This run uses the ASAP7 PDK with modified .lib files. The gates' delay, capacitance and power values were changed, so the results differ from those of the original ASAP7. The other PDK files (.lef, .gds, wire RC) are unchanged.

<file path="src/rtl/regdump_pkg.sv">
// Shared types and sizing helpers for the register-file dump reader.
// Consumers: regdump_serializer, regfile_dump.
package regdump_pkg;

  typedef enum logic [2:0] {
    StIdle,
    StLoad,
    StSend,
    StCksum,
    StDone
  } state_e;

  localparam int unsigned DEF_DW = 32;

  function automatic int unsigned bytes_per_word(input int unsigned dw);
    return dw / 8;
  endfunction

  // Counter width for n states; never zero so a single-byte word still gets a 1-bit counter.
  function automatic int unsigned cnt_width(input int unsigned n);
    return (n > 1) ? $clog2(n) : 1;
  endfunction

  localparam int unsigned BYTES_PER_WORD = bytes_per_word(DEF_DW);
  localparam int unsigned BCNT_W         = cnt_width(BYTES_PER_WORD);

endpackage

</file>
<file path="src/rtl/regdump_serializer.sv">
// Holds one DW-bit word and emits it LSB-first as bytes over valid/ready.
// last_o flags the handshake of the final byte of the word.
module regdump_serializer
  import regdump_pkg::*;
#(
  parameter int unsigned DW = DEF_DW
) (
  input  logic          clk,
  input  logic          rst,
  input  logic          load_i,
  input  logic [DW-1:0] word_i,
  input  logic          ready_i,
  output logic          valid_o,
  output logic [7:0]    data_o,
  output logic          last_o
);

  localparam int unsigned Bpw = bytes_per_word(DW);
  localparam int unsigned Bw  = cnt_width(Bpw);
  localparam logic [Bw-1:0] LastByte = Bw'(Bpw - 1);

  logic [DW-1:0] word_q, word_d;
  logic [Bw-1:0] bcnt_q, bcnt_d;
  logic          valid_q, valid_d;
  logic          hs;

  assign hs      = valid_q & ready_i;
  assign last_o  = hs & (bcnt_q == LastByte);
  assign valid_o = valid_q;
  assign data_o  = word_q[7:0];

  always_comb begin
    word_d  = word_q;
    bcnt_d  = bcnt_q;
    valid_d = valid_q;
    if (load_i) begin
      word_d  = word_i;
      bcnt_d  = '0;
      valid_d = 1'b1;
    end else if (hs) begin
      word_d = word_q >> 8;
      bcnt_d = bcnt_q + 1'b1;
      if (bcnt_q == LastByte) begin
        valid_d = 1'b0;
      end
    end
  end

  always_ff @(posedge clk) begin
    if (!rst) begin
      word_q  <= '0;
      bcnt_q  <= '0;
      valid_q <= 1'b0;
    end else begin
      word_q  <= word_d;
      bcnt_q  <= bcnt_d;
      valid_q <= valid_d;
    end
  end

endmodule

</file>
<file path="src/rtl/regfile_dump.sv">
// Walks register indices 0..NREGS-1 through the register-file test port and streams each word
// out LSB-first as bytes. Optional trailing XOR checksum byte: define REGDUMP_CKSUM_EN.
module regfile_dump
  import regdump_pkg::*;
#(
  parameter int unsigned NREGS = 32,
  parameter int unsigned SELW  = 5,
  parameter int unsigned DW    = 32
) (
  input  logic            clk,
  input  logic            rst,
  input  logic            start,
  output logic            busy,
  output logic            done,
  output logic [SELW-1:0] sel_o,
  input  logic [DW-1:0]   sel_d_i,
  output logic [7:0]      tx_data,
  output logic            tx_valid,
  input  logic            tx_ready
);

  localparam logic [SELW-1:0] LastSel = SELW'(NREGS - 1);

  state_e          state_q, state_d;
  logic [SELW-1:0] sel_q, sel_d;
  logic            busy_q, busy_d;
  logic            done_q, done_d;
  logic            load;

  logic            ser_valid;
  logic [7:0]      ser_data;
  logic            ser_last;

`ifdef REGDUMP_CKSUM_EN
  logic [7:0]      cks_q, cks_d;
  logic            cks_valid_q, cks_valid_d;
`endif

  regdump_serializer #(
    .DW(DW)
  ) u_ser (
    .clk    (clk),
    .rst    (rst),
    .load_i (load),
    .word_i (sel_d_i),
    .ready_i(tx_ready),
    .valid_o(ser_valid),
    .data_o (ser_data),
    .last_o (ser_last)
  );

  always_comb begin
    state_d = state_q;
    sel_d   = sel_q;
    busy_d  = busy_q;
    done_d  = 1'b0;
    load    = 1'b0;
`ifdef REGDUMP_CKSUM_EN
    cks_d       = cks_q;
    cks_valid_d = cks_valid_q;
    if (ser_valid && tx_ready) begin
      cks_d = cks_q ^ ser_data;
    end
`endif
    unique case (state_q)
      StIdle: begin
        sel_d = '0;
        if (start) begin
          state_d = StLoad;
          busy_d  = 1'b1;
`ifdef REGDUMP_CKSUM_EN
          cks_d   = '0;
`endif
        end
      end
      StLoad: begin
        // Register file read is asynchronous, so the word is valid in the same cycle as sel_q.
        load    = 1'b1;
        state_d = StSend;
      end
      StSend: begin
        if (ser_last) begin
          if (sel_q == LastSel) begin
`ifdef REGDUMP_CKSUM_EN
            state_d     = StCksum;
            cks_valid_d = 1'b1;
`else
            state_d = StDone;
            done_d  = 1'b1;
            busy_d  = 1'b0;
`endif
          end else begin
            sel_d   = sel_q + 1'b1;
            state_d = StLoad;
          end
        end
      end
`ifdef REGDUMP_CKSUM_EN
      StCksum: begin
        if (tx_ready) begin
          cks_valid_d = 1'b0;
          state_d     = StDone;
          done_d      = 1'b1;
          busy_d      = 1'b0;
        end
      end
`endif
      StDone: begin
        state_d = StIdle;
        sel_d   = '0;
      end
      default: begin
        state_d = StIdle;
        sel_d   = '0;
        busy_d  = 1'b0;
      end
    endcase
  end

  always_ff @(posedge clk) begin
    if (!rst) begin
      state_q     <= StIdle;
      sel_q       <= '0;
      busy_q      <= 1'b0;
      done_q      <= 1'b0;
`ifdef REGDUMP_CKSUM_EN
      cks_q       <= '0;
      cks_valid_q <= 1'b0;
`endif
    end else begin
      state_q     <= state_d;
      sel_q       <= sel_d;
      busy_q      <= busy_d;
      done_q      <= done_d;
`ifdef REGDUMP_CKSUM_EN
      cks_q       <= cks_d;
      cks_valid_q <= cks_valid_d;
`endif
    end
  end

  assign busy  = busy_q;
  assign done  = done_q;
  assign sel_o = sel_q;

`ifdef REGDUMP_CKSUM_EN
  assign tx_valid = ser_valid | cks_valid_q;
  assign tx_data  = cks_valid_q ? cks_q : ser_data;
`else
  assign tx_valid = ser_valid;
  assign tx_data  = ser_data;
`endif

endmodule

</file>
<file path="config.mk">
export PLATFORM = asap7
export DESIGN_NAME = regfile_dump
export DESIGN_NICKNAME = d
export VERILOG_FILES = /design/src/rtl/regdump_pkg.sv /design/src/rtl/regdump_serializer.sv /design/src/rtl/regfile_dump.sv
export SDC_FILE = /design/constraint.sdc
export NUM_CORES = 1
export LEC_CHECK = 0
export ABC_AREA = 0
export ABC_CLOCK_PERIOD_IN_PS = 250
export BC_NLDM_LIB_FILES = /design/modified/asap7sc7p5t_AO_RVT_FF_nldm_211120.lib /design/modified/asap7sc7p5t_INVBUF_RVT_FF_nldm_220122.lib /design/modified/asap7sc7p5t_OA_RVT_FF_nldm_211120.lib /design/modified/asap7sc7p5t_SIMPLE_RVT_FF_nldm_211120.lib /design/modified/asap7sc7p5t_SEQ_RVT_FF_nldm_220123.lib
export BUFFER_PORTS_ARGS = -buffer_cell BUFx2_ASAP7_75t_R
export CAP_MARGIN = 40
export CELL_PAD_IN_SITES_DETAIL_PLACEMENT = 1
export CELL_PAD_IN_SITES_GLOBAL_PLACEMENT = 2
export CORE_ASPECT_RATIO = 1.2
export CORE_UTILIZATION = 38
export CORNER = BC
export CTS_CLUSTER_SIZE = 20
export DETAILED_ROUTE_END_ITERATION = 10
export GPL_TIMING_DRIVEN = 0
export PLACE_DENSITY_LB_ADDON = 0.1
export SYNTH_ARGS = -nofsm -noshare
export SYNTH_HDL_FRONTEND = slang
export SYNTH_SLANG_ARGS = --single-unit
</file>
<file path="constraint.sdc">
# times in ps, capacitances in fF
create_clock -name clk -period 250 [get_ports clk]
set_input_delay 50 -clock clk [delete_from_list [all_inputs] [get_ports clk]]
set_output_delay 50 -clock clk [all_outputs]
set_load 10 [all_outputs]
</file>
<file path="asap7_excerpts/config.mk">
# From asap7/config.mk (excerpt)
# A value set with ?= is a default, which the design's own settings replace.
export DONT_USE_CELLS          = *x1p*_ASAP7* *xp*_ASAP7*
export DONT_USE_CELLS          += SDF* ICG*
export PLACE_DENSITY ?= 0.60
export MIN_ROUTING_LAYER       ?= M2
export MIN_CLK_ROUTING_LAYER   ?= M4
export MAX_ROUTING_LAYER       ?= M7
</file>
<file path="asap7_excerpts/tech.lef">
# From asap7/lef/asap7_tech_1x_201209.lef (excerpt)
LAYER M2
  TYPE ROUTING ;
  DIRECTION HORIZONTAL ;
  WIDTH 0.018 ;
  PITCH 0.045 0.036 ;
END M2
LAYER M3
  TYPE ROUTING ;
  DIRECTION VERTICAL ;
  PITCH 0.036 ;
  WIDTH 0.018 ;
END M3
LAYER M4
  TYPE ROUTING ;
  DIRECTION HORIZONTAL ;
  PITCH 0.048 ;
  WIDTH 0.024 ;
END M4
LAYER M5
  TYPE ROUTING ;
  DIRECTION VERTICAL ;
  PITCH 0.048 ;
  WIDTH 0.024 ;
END M5
LAYER M6
  TYPE ROUTING ;
  DIRECTION HORIZONTAL ;
  PITCH 0.064 ;
  WIDTH 0.032 ;
END M6
LAYER M7
  TYPE ROUTING ;
  DIRECTION VERTICAL ;
  PITCH 0.064 ;
  WIDTH 0.032 ;
  TYPE ROUTING ;
  DIRECTION VERTICAL ;
END M7
# From asap7/lef/asap7sc7p5t_28_R_1x_220121a.lef (excerpt)
SITE asap7sc7p5t
  CLASS CORE ;
  SIZE 0.054 BY 0.270 ;
END asap7sc7p5t
</file>
<file path="asap7_excerpts/setRC.tcl">
# From asap7/setRC.tcl (excerpt)
# kohm/um and fF/um, for estimates until the routed wires are extracted.
set_layer_rc -layer M2 -resistance 4.62311E-02 -capacitance 1.84542E-01
set_layer_rc -layer M3 -resistance 3.63251E-02 -capacitance 1.53955E-01
set_layer_rc -layer M4 -resistance 2.03083E-02 -capacitance 1.89434E-01
set_layer_rc -layer M5 -resistance 1.93005E-02 -capacitance 1.71593E-01
set_layer_rc -layer M6 -resistance 1.18619E-02 -capacitance 1.76146E-01
set_layer_rc -layer M7 -resistance 1.25311E-02 -capacitance 1.47030E-01
set_wire_rc -signal -resistance 3.23151E-02 -capacitance 1.73323E-01
set_wire_rc -clock -resistance 5.13971E-02 -capacitance 1.44549E-01
</file>
<file path="asap7_excerpts/modified/cells.lib">
/* Modified .lib (not the original ASAP7 values) */
/* Excerpt of the modified library that the flow read. It holds, for a selection of cell families,
   the type with the most instances after synthesis (run 1). It also covers part of the worst setup
   path after layout (run 1). Delay tables are given for some arcs of that path, cut to the rows and
   columns near its slews and loads. The other tables are samples, cut to their first index points.
   Units and nominal conditions, the same in each file, are given once. Other cells, attributes and
   tables are omitted. */
/* /design/modified/asap7sc7p5t_AO_RVT_FF_nldm_211120.lib (modified) */
library (asap7sc7p5t_AO_RVT_FF_nldm_211120) {
  delay_model : table_lookup;
  capacitive_load_unit (1,ff);
  leakage_power_unit : "1pW";
  time_unit : "1ps";
  voltage_unit : "1V";
  input_threshold_pct_fall : 50;
  input_threshold_pct_rise : 50;
  nom_voltage : 0.77;
  output_threshold_pct_fall : 50;
  output_threshold_pct_rise : 50;
  slew_lower_threshold_pct_fall : 10;
  slew_lower_threshold_pct_rise : 10;
  slew_upper_threshold_pct_fall : 90;
  slew_upper_threshold_pct_rise : 90;
  lu_table_template (delay_template_7x7_x1) {
    variable_1 : input_net_transition;
    variable_2 : total_output_net_capacitance;
  }
  cell (AO21x1_ASAP7_75t_R) {
    area : 0.08748;
    leakage_power () {
      value : 63.1516;
    }
    pin (Y) {
      direction : output;
      function : "(A1 * A2) + (B)";
      timing () {
        related_pin : "A1";
        timing_sense : positive_unate;
        timing_type : combinational;
        cell_rise (delay_template_7x7_x1) {
          index_1 ("5, 10, 20");
          index_2 ("0.72, 1.44");
          values ( \
            "10.7058, 12.6808", \
            "11.4681, 13.4463", \
            "12.7302, 14.7446" \
          );
        }
      }
    }
    pin (A1) {
      direction : input;
      capacitance : 0.632408;
    }
    pin (A2) {
      direction : input;
      capacitance : 0.646856;
    }
    pin (B) {
      direction : input;
      capacitance : 0.647152;
    }
  }
}
/* /design/modified/asap7sc7p5t_INVBUF_RVT_FF_nldm_220122.lib (modified) */
library (asap7sc7p5t_INVBUF_RVT_FF_nldm_211120) {
  lu_table_template (delay_template_7x7_x1) {
    variable_1 : input_net_transition;
    variable_2 : total_output_net_capacitance;
  }
  cell (BUFx2_ASAP7_75t_R) {
    area : 0.0729;
    leakage_power () {
      value : 43.4893;
    }
    pin (Y) {
      direction : output;
      function : "A";
      timing () {
        related_pin : "A";
        timing_sense : positive_unate;
        timing_type : combinational;
        cell_rise (delay_template_7x7_x1) {
          index_1 ("20, 40");
          index_2 ("5.76, 11.52");
          values ( \
            "20.4393, 27.1883", \
            "23.7429, 30.5563" \
          );
        }
      }
    }
    pin (A) {
      direction : input;
      capacitance : 0.784777;
    }
  }
  cell (INVx1_ASAP7_75t_R) {
    area : 0.04374;
    leakage_power () {
      value : 18.2651;
    }
    pin (Y) {
      direction : output;
      function : "!A";
    }
    pin (A) {
      direction : input;
      capacitance : 0.683716;
    }
  }
  cell (INVx2_ASAP7_75t_R) {
    area : 0.05832;
    pin (Y) {
      direction : output;
      function : "!A";
      timing () {
        related_pin : "A";
        timing_sense : negative_unate;
        timing_type : combinational;
        cell_rise (delay_template_7x7_x1) {
          index_1 ("20, 40, 80");
          index_2 ("2.88, 5.76, 11.52, 23.04");
          values ( \
            "11.3755, 15.9973, 23.7036, 38.9308", \
            "15.1006, 21.3717, 30.6468, 46.1617", \
            "20.3658, 28.7174, 41.2661, 60.0383" \
          );
        }
      }
    }
    pin (A) {
      direction : input;
      capacitance : 1.32045;
    }
  }
}
/* /design/modified/asap7sc7p5t_OA_RVT_FF_nldm_211120.lib (modified) */
library (asap7sc7p5t_OA_RVT_FF_nldm_211120) {
  lu_table_template (delay_template_7x7_x1) {
    variable_1 : input_net_transition;
    variable_2 : total_output_net_capacitance;
  }
  power_lut_template (power_template_7x7_x1) {
    variable_1 : input_transition_time;
    variable_2 : total_output_net_capacitance;
  }
  cell (OA21x2_ASAP7_75t_R) {
    area : 0.10206;
    leakage_power () {
      value : 85.243;
    }
    pin (Y) {
      direction : output;
      function : "(A1 * B) + (A2 * B)";
      timing () {
        related_pin : "A1";
        timing_sense : positive_unate;
        timing_type : combinational;
        cell_rise (delay_template_7x7_x1) {
          index_1 ("5, 10, 20");
          index_2 ("1.44, 2.88, 5.76");
          values ( \
            "14.8333, 17.2333, 21.3443", \
            "16.2193, 18.6199, 22.7277", \
            "18.8767, 21.2526, 25.352" \
          );
        }
      }
      internal_power () {
        related_pin : "B";
        when : "(!A1 * A2)";
        rise_power (power_template_7x7_x1) {
          index_1 ("5, 10");
          index_2 ("1.44, 2.88, 5.76");
          values ( \
            "0.294063, 0.307672, 0.322836", \
            "0.286072, 0.298778, 0.314748" \
          );
        }
      }
    }
    pin (A1) {
      direction : input;
      capacitance : 0.60599;
    }
    pin (A2) {
      direction : input;
      capacitance : 0.63552;
    }
    pin (B) {
      direction : input;
      capacitance : 0.623595;
    }
  }
}
/* /design/modified/asap7sc7p5t_SIMPLE_RVT_FF_nldm_211120.lib (modified) */
library (asap7sc7p5t_SIMPLE_RVT_FF_nldm_250407) {
  lu_table_template (delay_template_7x7) {
    variable_1 : input_net_transition;
    variable_2 : total_output_net_capacitance;
  }
  power_lut_template (power_template_7x7) {
    variable_1 : input_transition_time;
    variable_2 : total_output_net_capacitance;
  }
  cell (AND2x2_ASAP7_75t_R) {
    area : 0.08748;
    cell_leakage_power : 39.2975;
    leakage_power () {
      value : 39.2975;
    }
    pin (Y) {
      direction : output;
      function : "(A * B)";
      timing () {
        related_pin : "A";
        timing_sense : positive_unate;
        timing_type : combinational;
        cell_rise (delay_template_7x7) {
          index_1 ("5, 10");
          index_2 ("1.44, 2.88, 5.76");
          values ( \
            "12.021, 14.0794, 17.6301", \
            "12.8234, 14.8798, 18.4258" \
          );
        }
      }
      internal_power () {
        related_pin : "B";
        rise_power (power_template_7x7) {
          index_1 ("5, 10");
          index_2 ("1.44, 2.88, 5.76");
          values ( \
            "0.785365, 0.811591, 0.836834", \
            "0.773489, 0.796413, 0.82421" \
          );
        }
      }
    }
    pin (A) {
      direction : input;
      capacitance : 0.62208;
    }
    pin (B) {
      direction : input;
      capacitance : 0.634712;
    }
  }
  cell (NAND2x1_ASAP7_75t_R) {
    area : 0.08748;
    cell_leakage_power : 35.7812;
    leakage_power () {
      value : 35.7812;
    }
    pin (Y) {
      direction : output;
      function : "(!A) + (!B)";
      timing () {
        related_pin : "A";
        timing_sense : negative_unate;
        timing_type : combinational;
        cell_rise (delay_template_7x7) {
          index_1 ("5, 10, 20");
          index_2 ("0.72, 1.44, 2.88");
          values ( \
            "6.82435, 8.58634, 12.0114", \
            "8.2667, 10.0392, 13.4876", \
            "10.819, 12.928, 16.5123" \
          );
        }
      }
    }
    pin (A) {
      direction : input;
      capacitance : 1.54294;
    }
    pin (B) {
      direction : input;
      capacitance : 1.54519;
    }
  }
  cell (NOR2x1_ASAP7_75t_R) {
    area : 0.08748;
    cell_leakage_power : 42.6618;
    leakage_power () {
      value : 42.6618;
    }
    pin (Y) {
      direction : output;
      function : "(!A * !B)";
      timing () {
        related_pin : "A";
        timing_sense : negative_unate;
        timing_type : combinational;
        cell_rise (delay_template_7x7) {
          index_1 ("5, 10, 20");
          index_2 ("0.72, 1.44");
          values ( \
            "6.31528, 8.07355", \
            "7.44964, 9.26403", \
            "8.91106, 11.0743" \
          );
        }
      }
    }
    pin (A) {
      direction : input;
      capacitance : 1.13302;
    }
    pin (B) {
      direction : input;
      capacitance : 1.14836;
    }
  }
  cell (OR5x1_ASAP7_75t_R) {
    area : 0.11664;
    cell_leakage_power : 50.2165;
    leakage_power () {
      value : 50.2165;
    }
    pin (Y) {
      direction : output;
      function : "(A) + (B) + (C) + (D) + (E)";
      timing () {
        related_pin : "A";
        timing_sense : positive_unate;
        timing_type : combinational;
        cell_rise (delay_template_7x7) {
          index_1 ("5, 10, 20");
          index_2 ("0.72, 1.44, 2.88");
          values ( \
            "11.0806, 13.0603, 16.653", \
            "12.4847, 14.4642, 18.0654", \
            "14.8073, 16.808, 20.4237" \
          );
        }
      }
    }
    pin (A) {
      direction : input;
      capacitance : 0.669461;
    }
    pin (B) {
      direction : input;
      capacitance : 0.616524;
    }
    pin (C) {
      direction : input;
      capacitance : 0.614159;
    }
    pin (D) {
      direction : input;
      capacitance : 0.614638;
    }
    pin (E) {
      direction : input;
      capacitance : 0.662746;
    }
  }
  cell (XOR2x2_ASAP7_75t_R) {
    area : 0.16038;
    cell_leakage_power : 88.3232;
    leakage_power () {
      value : 88.3232;
    }
    pin (Y) {
      direction : output;
      function : "(A * !B) + (!A * B)";
      timing () {
        related_pin : "A";
        timing_sense : non_unate;
        timing_type : combinational;
        cell_rise (delay_template_7x7) {
          index_1 ("5, 10, 20");
          index_2 ("1.44, 2.88");
          values ( \
            "17.1338, 19.0513", \
            "18.2221, 20.1427", \
            "20.1149, 22.0372" \
          );
        }
      }
    }
    pin (A) {
      direction : input;
      capacitance : 1.06553;
    }
    pin (B) {
      direction : input;
      capacitance : 1.15746;
    }
  }
}
/* /design/modified/asap7sc7p5t_SEQ_RVT_FF_nldm_220123.lib (modified) */
library (asap7sc7p5t_SEQ_RVT_FF_nldm_220123) {
  lu_table_template (delay_template_7x7) {
    variable_1 : input_net_transition;
    variable_2 : total_output_net_capacitance;
  }
  power_lut_template (passive_power_template_7x1) {
    variable_1 : input_transition_time;
  }
  cell (DFFHQNx1_ASAP7_75t_R) {
    area : 0.2916;
    leakage_power () {
      value : 100.968;
    }
    pin (QN) {
      direction : output;
      function : "IQN";
      timing () {
        related_pin : "CLK";
        timing_sense : non_unate;
        timing_type : rising_edge;
        cell_fall (delay_template_7x7) {
          index_1 ("20, 40, 80");
          index_2 ("1.44, 2.88, 5.76");
          values ( \
            "43.2357, 49.4693, 59.0401", \
            "47.4706, 53.7028, 63.2734", \
            "53.0585, 59.2871, 68.8663" \
          );
        }
      }
    }
    pin (CLK) {
      direction : input;
      capacitance : 0.584651;
      internal_power () {
        when : "(!D * !QN)";
        fall_power (passive_power_template_7x1) {
          index_1 ("5, 10");
          values ( \
            "0.934321, 0.926779" \
          );
        }
      }
    }
    pin (D) {
      direction : input;
      capacitance : 0.695912;
    }
    ff (IQN,IQNN) {
      clocked_on : "CLK";
      next_state : "!D";
    }
  }
}
</file>
The following results are with the modified .lib, not the original.
* Word-level counts from Yosys, hierarchy flattened
Index checks and enable logic that the tools add are counted.
Word-level totals: output and inout port bits 16, bits of input ports 36, bits in registers 45
Cells by class: equal/unequal tests 9, bitwise logic cells 5, $add $sub $neg 2, muxes and demuxes 18, reductions and logical operators 10
Operators with widths (count):
- $mux 32 | 2
- $mux 5 | 2
- $pmux 5 s2 | 1
- $mux 3 | 3
- $pmux 3 s3 | 1
- $mux 1 | 8
- $ne 2x2->1 const B | 4
- $reduce_and 3->1 | 2
- $add 5x1->5 const B | 1
- $eq 5x5->1 const B | 1
- $reduce_and 2->1 | 2
- $reduce_and 4->1 | 1
- $reduce_bool 2->1 | 2
- $reduce_or 2->1 | 2
- $eq 3x1->1 const B | 1
- $eq 3x2->1 const B | 1
- $eq 3x3->1 const B | 1
- $logic_not 3->1 | 1
- $not 1->1 | 3
- $pmux 1 s3 | 1
- $add 2x1->2 const B | 1
- $and 1x1->1 | 2
- $eq 2x2->1 const B | 1

* Longest topological paths before layout
Gate-level depths: netlist (run 1).
depth after elaboration 4, gate-level depth with buffers 7, depth with buffers taken out 4

* Modules after synthesis
From an unflattened synthesis (run 1), not the netlist that was laid out.
Unflattened totals: cells, all modules 304, area, all modules 39.993 um^2
Modules (own cells, without submodules):
- regdump_serializer | area an instance 31.187 um^2, cells each 233, times used 1
- regfile_dump | area an instance 8.806 um^2, cells each 71, times used 1

* Least setup slack after synthesis (run 1)
OpenSTA, ideal clock, no wires.
path kind register -> register, start point register sel_q[0], in the netlist sel_o[0], end point register sel_q[1], in the netlist sel_o[1], data required time 234.7 ps, period minus slack after synthesis 172.2 ps, library setup time 15.3 ps, arrival time 156.9 ps, cell stages (with the launch flop) 5, setup slack 77.8 ps, path through DFFHQNx1 INVx1 OR3x2 OA211x2 OAI22x1
Between the ends: cells in the longest elaborated chain, start to end 4, elaborated cells between the ends (all ways) 7, classes of those cells 1 x add/sub; 2 x eq/ne; 3 x mux; 1 x reduce/logical
RTL lines:
- start: declaration | RTL line regfile_dump.sv:25 | logic [SELW-1:0] sel_q, sel_d;
- start signal: assignment | RTL line regfile_dump.sv:132 | sel_q <= sel_d;
- $add 5x1->5 | RTL line regfile_dump.sv:93 | sel_d = sel_q + 1'b1;
- $mux 5 | RTL line regfile_dump.sv:83 | if (sel_q == LastSel) begin
- $mux 5 | RTL line regfile_dump.sv:82 | if (ser_last) begin
- $pmux 5 s2 | RTL line regfile_dump.sv:65 | unique case (state_q)
Parallel ways exist; a longest one is shown, timed or not. The select of a mux whose other input is x is not followed. A chain may end at the register's enable or synchronous reset.

* Worst setup path after layout (run 1)
start point register u_ser.valid_q, in the netlist u_ser.valid_o, end point output tx_valid
RTL lines:
- start: declaration | RTL line regdump_serializer.sv:24 | logic valid_q, valid_d;
- start signal: assignment | RTL line regdump_serializer.sv:57 | valid_q <= valid_d;
- end: declaration | RTL line regfile_dump.sv:18 | output logic tx_valid,
No word-level cell between the ends.

* Use of the excerpt's cells after synthesis (run 1)
Cells by type:
- DFFHQNx1 | count 45, area 13.122 um^2
- INVx1 | count 42, area 1.837 um^2
- AND2x2 | count 35, area 3.062 um^2
- OA21x2 | count 34, area 3.470 um^2
- AO21x1 | count 28, area 2.449 um^2
- BUFx2 | count 24, area 1.750 um^2
- NOR2x1 | count 6, area 0.525 um^2
- OR5x1 | count 5, area 0.583 um^2
- NAND2x1 | count 4, area 0.350 um^2
- XOR2x2 | count 1, area 0.160 um^2
- INVx2 | count 1, area 0.058 um^2
- other types (21) | count 66, area 7.480 um^2
- all cells | count 291, area 34.846 um^2

* Slew, load and delay along the final worst setup path (run 1)
With extracted wires. A load is pins plus wire; the timer also models wire resistance, so a delay can differ from the table's value at that load.
Launch: path kind register -> output, launch clock arrival 37.6 ps
Arc by arc:
- DFFHQNx1 | pins CLK->QN, transitions rise->fall, input wire delay 0.0 ps, input slew 28.4 ps, output load 2.89 fF, arc delay 51.2 ps
- INVx2 | pins A->Y, transitions fall->rise, input wire delay 0.1 ps, input slew 27.0 ps, output load 9.71 fF, arc delay 23.0 ps
- BUFx2 | pins A->Y, transitions rise->rise, input wire delay 0.6 ps, input slew 35.6 ps, output load 8.10 fF, arc delay 25.1 ps
- BUFx2 | pins A->Y, transitions rise->rise, input wire delay 1.6 ps, input slew 25.7 ps, output load 10.15 fF, arc delay 26.0 ps
End of the path: arrival time 166.1 ps, data required time 200.0 ps, setup slack 33.9 ps

The following results are with the modified .lib, not the original.
==> results of run 1 <==
[flip-flops by register name, indices dropped and copies added (netlist names)]
name,count
done,1
u_ser.word_q,32
u_ser.valid_o,1
busy,1
state_q,3
u_ser.bcnt_q,2
sel_o,5
[metal layers]
metal,wire length [um],track usage,vias to the layer above
M2,292,0.146,1349
M3,363,0.150,98
M6,0,0,0
M4,53,0.0244,33
M5,26,0.0212,0
M1,-,-,1096
M7,0,0,-
[placed cells by master, fill, tap and decap left out, types with 2 or more instances in the layout]
cell type / n
AND2x2: 35
AND3x1: 10
AND4x1: 2
AND4x2: 2
AO21x1: 28
BUFx2: 80
BUFx3: 2
BUFx6f: 2
DFFHQNx1: 45
INVx1: 43
NAND2x1: 4
NOR2x1: 6
OA211x2: 29
OA21x2: 34
OAI21x1: 2
OR3x1: 2
OR4x1: 3
OR5x1: 5
[worst min-delay path by stage]
stage | start | to | slack (ps) | cells after the start
3_5_place_dp | sel_o[4]$_SDFFE_PN0P_ | sel_o[4]$_SDFFE_PN0P_ | 45 | 1
3_3_place_gp | sel_o[4]$_SDFFE_PN0P_ | sel_o[4]$_SDFFE_PN0P_ | 44 | 1
6_report | sel_d_i[6] | u_ser.word_q[6]$_SDFFE_PN0P_ | 30 | 3
5_1_grt | sel_d_i[6] | u_ser.word_q[6]$_SDFFE_PN0P_ | 27 | 3
2_1_floorplan | sel_o[4]$_SDFFE_PN0P_ | sel_o[4]$_SDFFE_PN0P_ | 41 | 1
4_1_cts | sel_d_i[6] | u_ser.word_q[6]$_SDFFE_PN0P_ | 29 | 3
[stage by stage]
| stage | power (mW) | hold slack (ps) | utilization | cells | setup WS [ps] |
|---|---|---|---|---|---|
| after floorplan | 0.609 | 41.2 | - | 291 | 77.8 |
| after global placement | 0.650 | 44.2 | 0.457 | 418 | 68.7 |
| after detailed placement | 0.651 | 44.9 | 0.457 | 418 | 69.4 |
| after CTS | 0.803 | 28.9 | 0.465 | 426 | 32.1 |
| after global routing | 0.820 | 27.4 | 0.465 | 426 | 26.9 |
| final | 0.796 | 30.3 | 0.465 | 426 | 33.9 |
[report_power, final]
part	total, mW	internal, mW	switching (mW)
clock	0.160	0.0589	0.102
sequential	0.398	0.389	0.00878
combinational	0.237	0.132	0.106
[worst reg2reg max path, stage delays in order, from the launching register on]
cell and delay [ps]:
DFFHQNx1 52, INVx2 21, NAND2x1 27, BUFx2 28
XOR2x2 22, AND3x1 14
[logic make-up (layout without fill, tap and decap cells)]
kind of cell / after synthesis / in the layout / share of synthesized area
simple gates: 74 / 74 / 0.199
compound gates: 99 / 99 / 0.300
xor+xnor: 1 / 1 / 0.00460
flops: 45 / 45 / 0.377
buf+inv: 72 / 131 / 0.120
[layout make-up]
| cell class | instances | area, um2 | area share |
|---|---|---|---|
| multi-input cells | 174 | 17.5 | 0.423 |
| flip-flops and latches | 45 | 13.1 | 0.317 |
| repair buffers | 51 | 3.72 | 0.0897 |
| plain buffers | 28 | 2.22 | 0.0535 |
| well taps | 76 | 2.22 | 0.0535 |
| inverters | 44 | 1.97 | 0.0475 |
| clock buffers | 6 | 0.539 | 0.0130 |
| clock inverters | 2 | 0.131 | 0.00317 |
==> summary.md, run 1 <==
| Metric | Value |
|---|---|
| Vias per inst | 6.05 |
| First-pass GRT wire length | 1180 um |
| CP required | 200 ps |
| CTS tree | done |
| Post-route DRC | 0 |
| Worst Setup SP | u_ser.valid_o$_SDFFE_PN0P_ |
| Setup violations, final | 0 |
| Worst Hold Class | input port to flop |
| Die width | 10.7 um |
| Critical Path AT | 166 ps |
| CP dominant cell by count | BUFx2 |
| Routed WL | 736 um |
| Layout area overhead | 19.0% |
| H-Tree Depth | 2 |
| Mapped Cells | 291 |
| Num CTS Buffers | 5 |
| Placeable Area | 89.2 um2 |
| Global route overflow | 0 |
| Net Count, Synth | 327 |
| Fin area | 41.5 um2 |
| Crit path depth | 3 |
| Crit path max-delay cell type | DFFHQNx1 |
| CTS root buf | BUFx2 |
| Worst r2r path cells | 5 |
| Reg-to-reg startpoint | u_ser.valid_o$_SDFFE_PN0P_ |
| Worst VDD drop | 4530 uV |
| RSZ-0062 raised after global routing | no |
| WL/cell | 1.73 um |
| Number of synthesized register bits | 45 |
| DP HPWL | 559 um |
| Max Cap Viol | 0 |
| Slew @ Worst Pin | 49.7 ps |
| Setup crit start kind | flop |
| Synth Cell Area | 34.8 um2 |
| Clock period minus final worst setup slack | 216 ps |
| Critical Path Sink Type | output port |
| Worst R2R Setup Slack | 78 ps |
| DRT iter0 DRCs | 85 |
| Slew headroom | 0.845 |
| Die height | 12.5 um |
| CP Cell Sequence | INVx2 -> BUFx2 -> BUFx2 |
| CP endpoint | tx_valid |
| Share of cells above drive strength 1 | 0.551 |
| Asr flop ratio synth | 0 |
| Total Die Area | 134 um2 |
| Max-slew violations | 0 |
| Antenna-violating nets left | 0 |
| Synth Flop Type | DFFHQNx1 |
| N_diodes | 0 |
| Count leader, synth | DFFHQNx1 |
| Port bufs | 51 |
| Sink Count | 45 |
| Vias in the first global route | 2,684 |
| # fillers | 657 |
| Fin crit share | 0.864 |
| Pleak | 17.1 nW |
| Max clock buf depth | 2 |
| Drt pass-1 iters | 3 |
| Setup bufs post-CTS | 0 |
| Buf/Inv on CP | 3 |
| Worst Path Max Fanout | 10 |
| Clock transition at the registers of the reported paths | 29 ps |
| Post_cts resized | 0 |
| Yosys top cell by area | DFFHQNx1 |
| Reg2reg end | u_ser.bcnt_q[0]$_SDFFE_PP0P_ |
| Commonest cells post-synth | DFFHQNx1 (45), INVx1 (42), AND2x2 (35) |
| Num rows | 38 |
| Nets | 385 |
| Critical path type | flop to output port |
| Max Fclk | 4630 MHz |
| I/O Pins | 52 |
| Cell variety after synth | 32 |
| Area share of the largest cell type after synthesis | 0.377 |
| Hold_buf cts | 0 |
| Sequential fraction of the synthesis area | 0.377 |
| Worst path top cell family by delay | buffers and inverters |
| Max incr delay on CP | 51 ps |
| Initial cell density of the core | 0.391 |
| Total GRT Usage | 0.0704 |
| DP Area | 40.8 um2 |
| GP Congestion | 0.538 |
| Clk_skew | 3.03 ps |
| Power density over the cells | 19,200 mW/mm2 |
| Final TNS setup | 0 ps |
| Vias | 2,576 |
| Yosys Warn Count | 1 |
| Largest net degree at the start of global routing | 14 |
| Clk Latency, worst-skew pair | 38 ps |
| Status | finished, final reports clean |
| Avg Cell Area, Syn | 0.120 um2 |
| Final count of hold timing violations | 0 |
| Area contributors post-synth | DFFHQNx1 (38%), OA21x2 (10%), OA211x2 (9.7%), AND2x2 (8.8%), AO21x1 (7.0%) |
Power figures use the tool's default switching activity.
==> inputs of run 2 (changes only) <==
CORE_UTILIZATION = 39   (was 38)
CTS_BUF_LIST = BUFx4_ASAP7_75t_R   (was not set)
The following results are with the modified .lib, not the original.
==> summary.md, run 2 (synthesized netlist as in run 1, its figures left out) <==
| Metric | Value |
|---|---|
| DP HPWL | 547 um (-2.1%) |
| Pleak | 17.1 nW (+0.14%) |
| Buf/Inv on CP | 3 (unchanged) |
| Final TNS setup | 0 ps (unchanged) |
| Placeable Area | 88.1 um2 (-1.2%) |
| Setup crit start kind | flop |
| Clk Latency, worst-skew pair | 39 ps (about the same) |
| Max reg flops | 32 (unchanged) |
| Nets | 385 (unchanged) |
| Port bufs | 51 (unchanged) |
| Vias in the first global route | 2,650 (-1.3%) |
| Setup bufs post-CTS | 0 (unchanged) |
| Hold_buf cts | 0 (unchanged) |
| Largest Register | u_ser.word_q |
| Die width | 10.6 um (-1.1%) |
| Critical Path Sink Type | output port |
| Max-slew violations | 0 (unchanged) |
| Clk_skew | 2.21 ps (-0.818 ps) |
| Commonest non-fill, non-tap cells in the layout | BUFx2 (75), DFFHQNx1 (45), INVx1 (42) |
| CTS root buf | BUFx4 |
| Worst VDD drop | 3900 uV (-14%) |
| Clock transition at the registers of the reported paths | 18 ps (-11 ps) |
| Layout area overhead | 19.0% (about the same) |
| Vias | 2,643 (+2.6%) |
| Largest net degree at the start of global routing | 14 (unchanged) |
| Slew @ Worst Pin | 49.9 ps (+0.240 ps) |
| Max Cap Viol | 0 (unchanged) |
| CP dominant cell by count | BUFx2 |
| Post-Layout Cell Count | 426 (unchanged) |
| Power density over the cells | 19,300 mW/mm2 (+0.48%) |
| WL M2 | 303 um (+3.8%) |
| Max Fclk | 4670 MHz (+0.90%) |
| Post_cts resized | 0 (unchanged) |
| Worst R2R Setup Slack | 82 ps (+4 ps) |
| Initial cell density of the core | 0.396 (+0.00491) |
| CP required | 200 ps (about the same) |
| Share of cells above drive strength 1 | 0.554 (+0.00286) |
| Placed cell count | 418 (unchanged) |
| Post-route DRC | 0 (unchanged) |
| Worst path top cell family by delay | buffers and inverters |
| CP Cell Sequence | INVx2 -> BUFx2 -> BUFx2 |
| First-pass GRT wire length | 1160 um (-1.2%) |
| Crit path max-delay cell type | DFFHQNx1 |
| Grt peak-use layer | M3 |
| M3 WL | 352 um (-3.0%) |
| Critical path type | flop to output port |
| H-Tree Depth | 2 (unchanged) |
| Drt pass-1 iters | 3 (unchanged) |
| Worst Hold Class | input port to flop |
| Num rows | 38 (unchanged) |
| Die height | 12.4 um (-1.1%) |
| M4 wire len | 41 um (-23%) |
| CTS tree | done |
| WL/cell | 1.69 um (-1.9%) |
| Num CTS Buffers | 5 (unchanged) |
| Vias per inst | 6.20 (+2.6%) |
| Slew headroom | 0.844 (about the same) |
| RSZ-0062 raised after global routing | no |
| GP Congestion | 0.512 (-4.8%) |
| Global route overflow | 0 (unchanged) |
| N_diodes | 0 (unchanged) |
| Setup violations, final | 0 (unchanged) |
| Total GRT Usage | 0.0700 (-0.000442) |
| DRT iter0 DRCs | 36 (-58%) |
| Sink Count | 45 (unchanged) |
| Fin crit share | 0.857 (-0.00768) |
| I/O Pins | 52 (unchanged) |
| Max incr delay on CP | 49 ps (-2 ps) |
| M4 GRT Util | 0.0234 (-0.000990) |
| Total Die Area | 131 um2 (-2.1%) |
| Routed WL | 722 um (-1.9%) |
| Worst Path Max Fanout | 10 (unchanged) |
| Clock period minus final worst setup slack | 214 ps (-1.92 ps) |
| Critical Path AT | 164 ps (-2 ps) |
| Status | finished, final reports clean |
| GRT M2 Usage | 0.145 (-0.000990) |
| Most common cell after layout, fill and taps aside | BUFx2 |
| Final count of hold timing violations | 0 (unchanged) |
| Max clock buf depth | 2 (unchanged) |
| M3 usage in global routing | 0.150 (-0.000945) |
| Antenna-violating nets left | 0 (unchanged) |
==> run 2: cell types whose count changed in the layout (fill, tap and decap cells not counted) <==
cell and change:
BUFx2 -5, INVx2 +2, BUFx4 +5, INVx4 -1, INVx3 +1, BUFx8 -1
INVx1 -1
==> run 2: power breakdown <==
part / leakage (nW) / total [mW] / internal, mW / switching [mW]
combinational: 11.9 / 0.237 / 0.132 / 0.105
sequential: 4.93 / 0.399 / 0.390 / 0.00882
clock: 0.254 / 0.165 / 0.0637 / 0.101
==> run 2: per-layer routing <==
metal,share of wire,up-vias
M7,0,-
M2,0.42,1428
M3,0.49,88
M4,0.057,31
M1,-,1096
M5,0.035,0
M6,0,0
==> run 2: final timing paths <==
path,startpoint,end,cells past startpoint
worst max-delay path,u_ser.valid_o$_SDFFE_PN0P_,tx_valid,3
worst min-delay path,sel_d_i[6],u_ser.word_q[6]$_SDFFE_PN0P_,3
worst max register to register,u_ser.valid_o$_SDFFE_PN0P_,u_ser.bcnt_q[0]$_SDFFE_PP0P_,5
worst min register to register,sel_o[4]$_SDFFE_PN0P_,sel_o[4]$_SDFFE_PN0P_,1
==> run 2: through the flow <==
stage	power (mW)	instance area, um2	hold slack, ps	setup slack (ps)	utilization
floorplan	0.609	34.8	41.2	77.8	-
global placement	0.650	40.8	45.5	68.8	0.463
detailed placement	0.650	40.8	44.0	69.0	0.463
CTS	0.806	41.5	30.5	34.3	0.471
global route	0.823	41.5	29.3	29.5	0.471
finish	0.800	41.5	31.3	35.8	0.471
==> run 2: cell type report <==
class / instances / area (um2)
buffer: 28 / 2.22
tap: 76 / 2.22
inverter: 44 / 1.97
sequential: 45 / 13.1
multi-input combinational: 174 / 17.5
clock inverter: 3 / 0.190
clock buffer: 5 / 0.510
fill: 661 / 46.6
timing repair buffer: 51 / 3.72
==> run 2: worst reg2reg max path, stage by stage, from the launching register on <==
cell	delay, ps
DFFHQNx1	50
INVx2	21
NAND2x1	27
BUFx2	28
XOR2x2	22
AND3x1	14
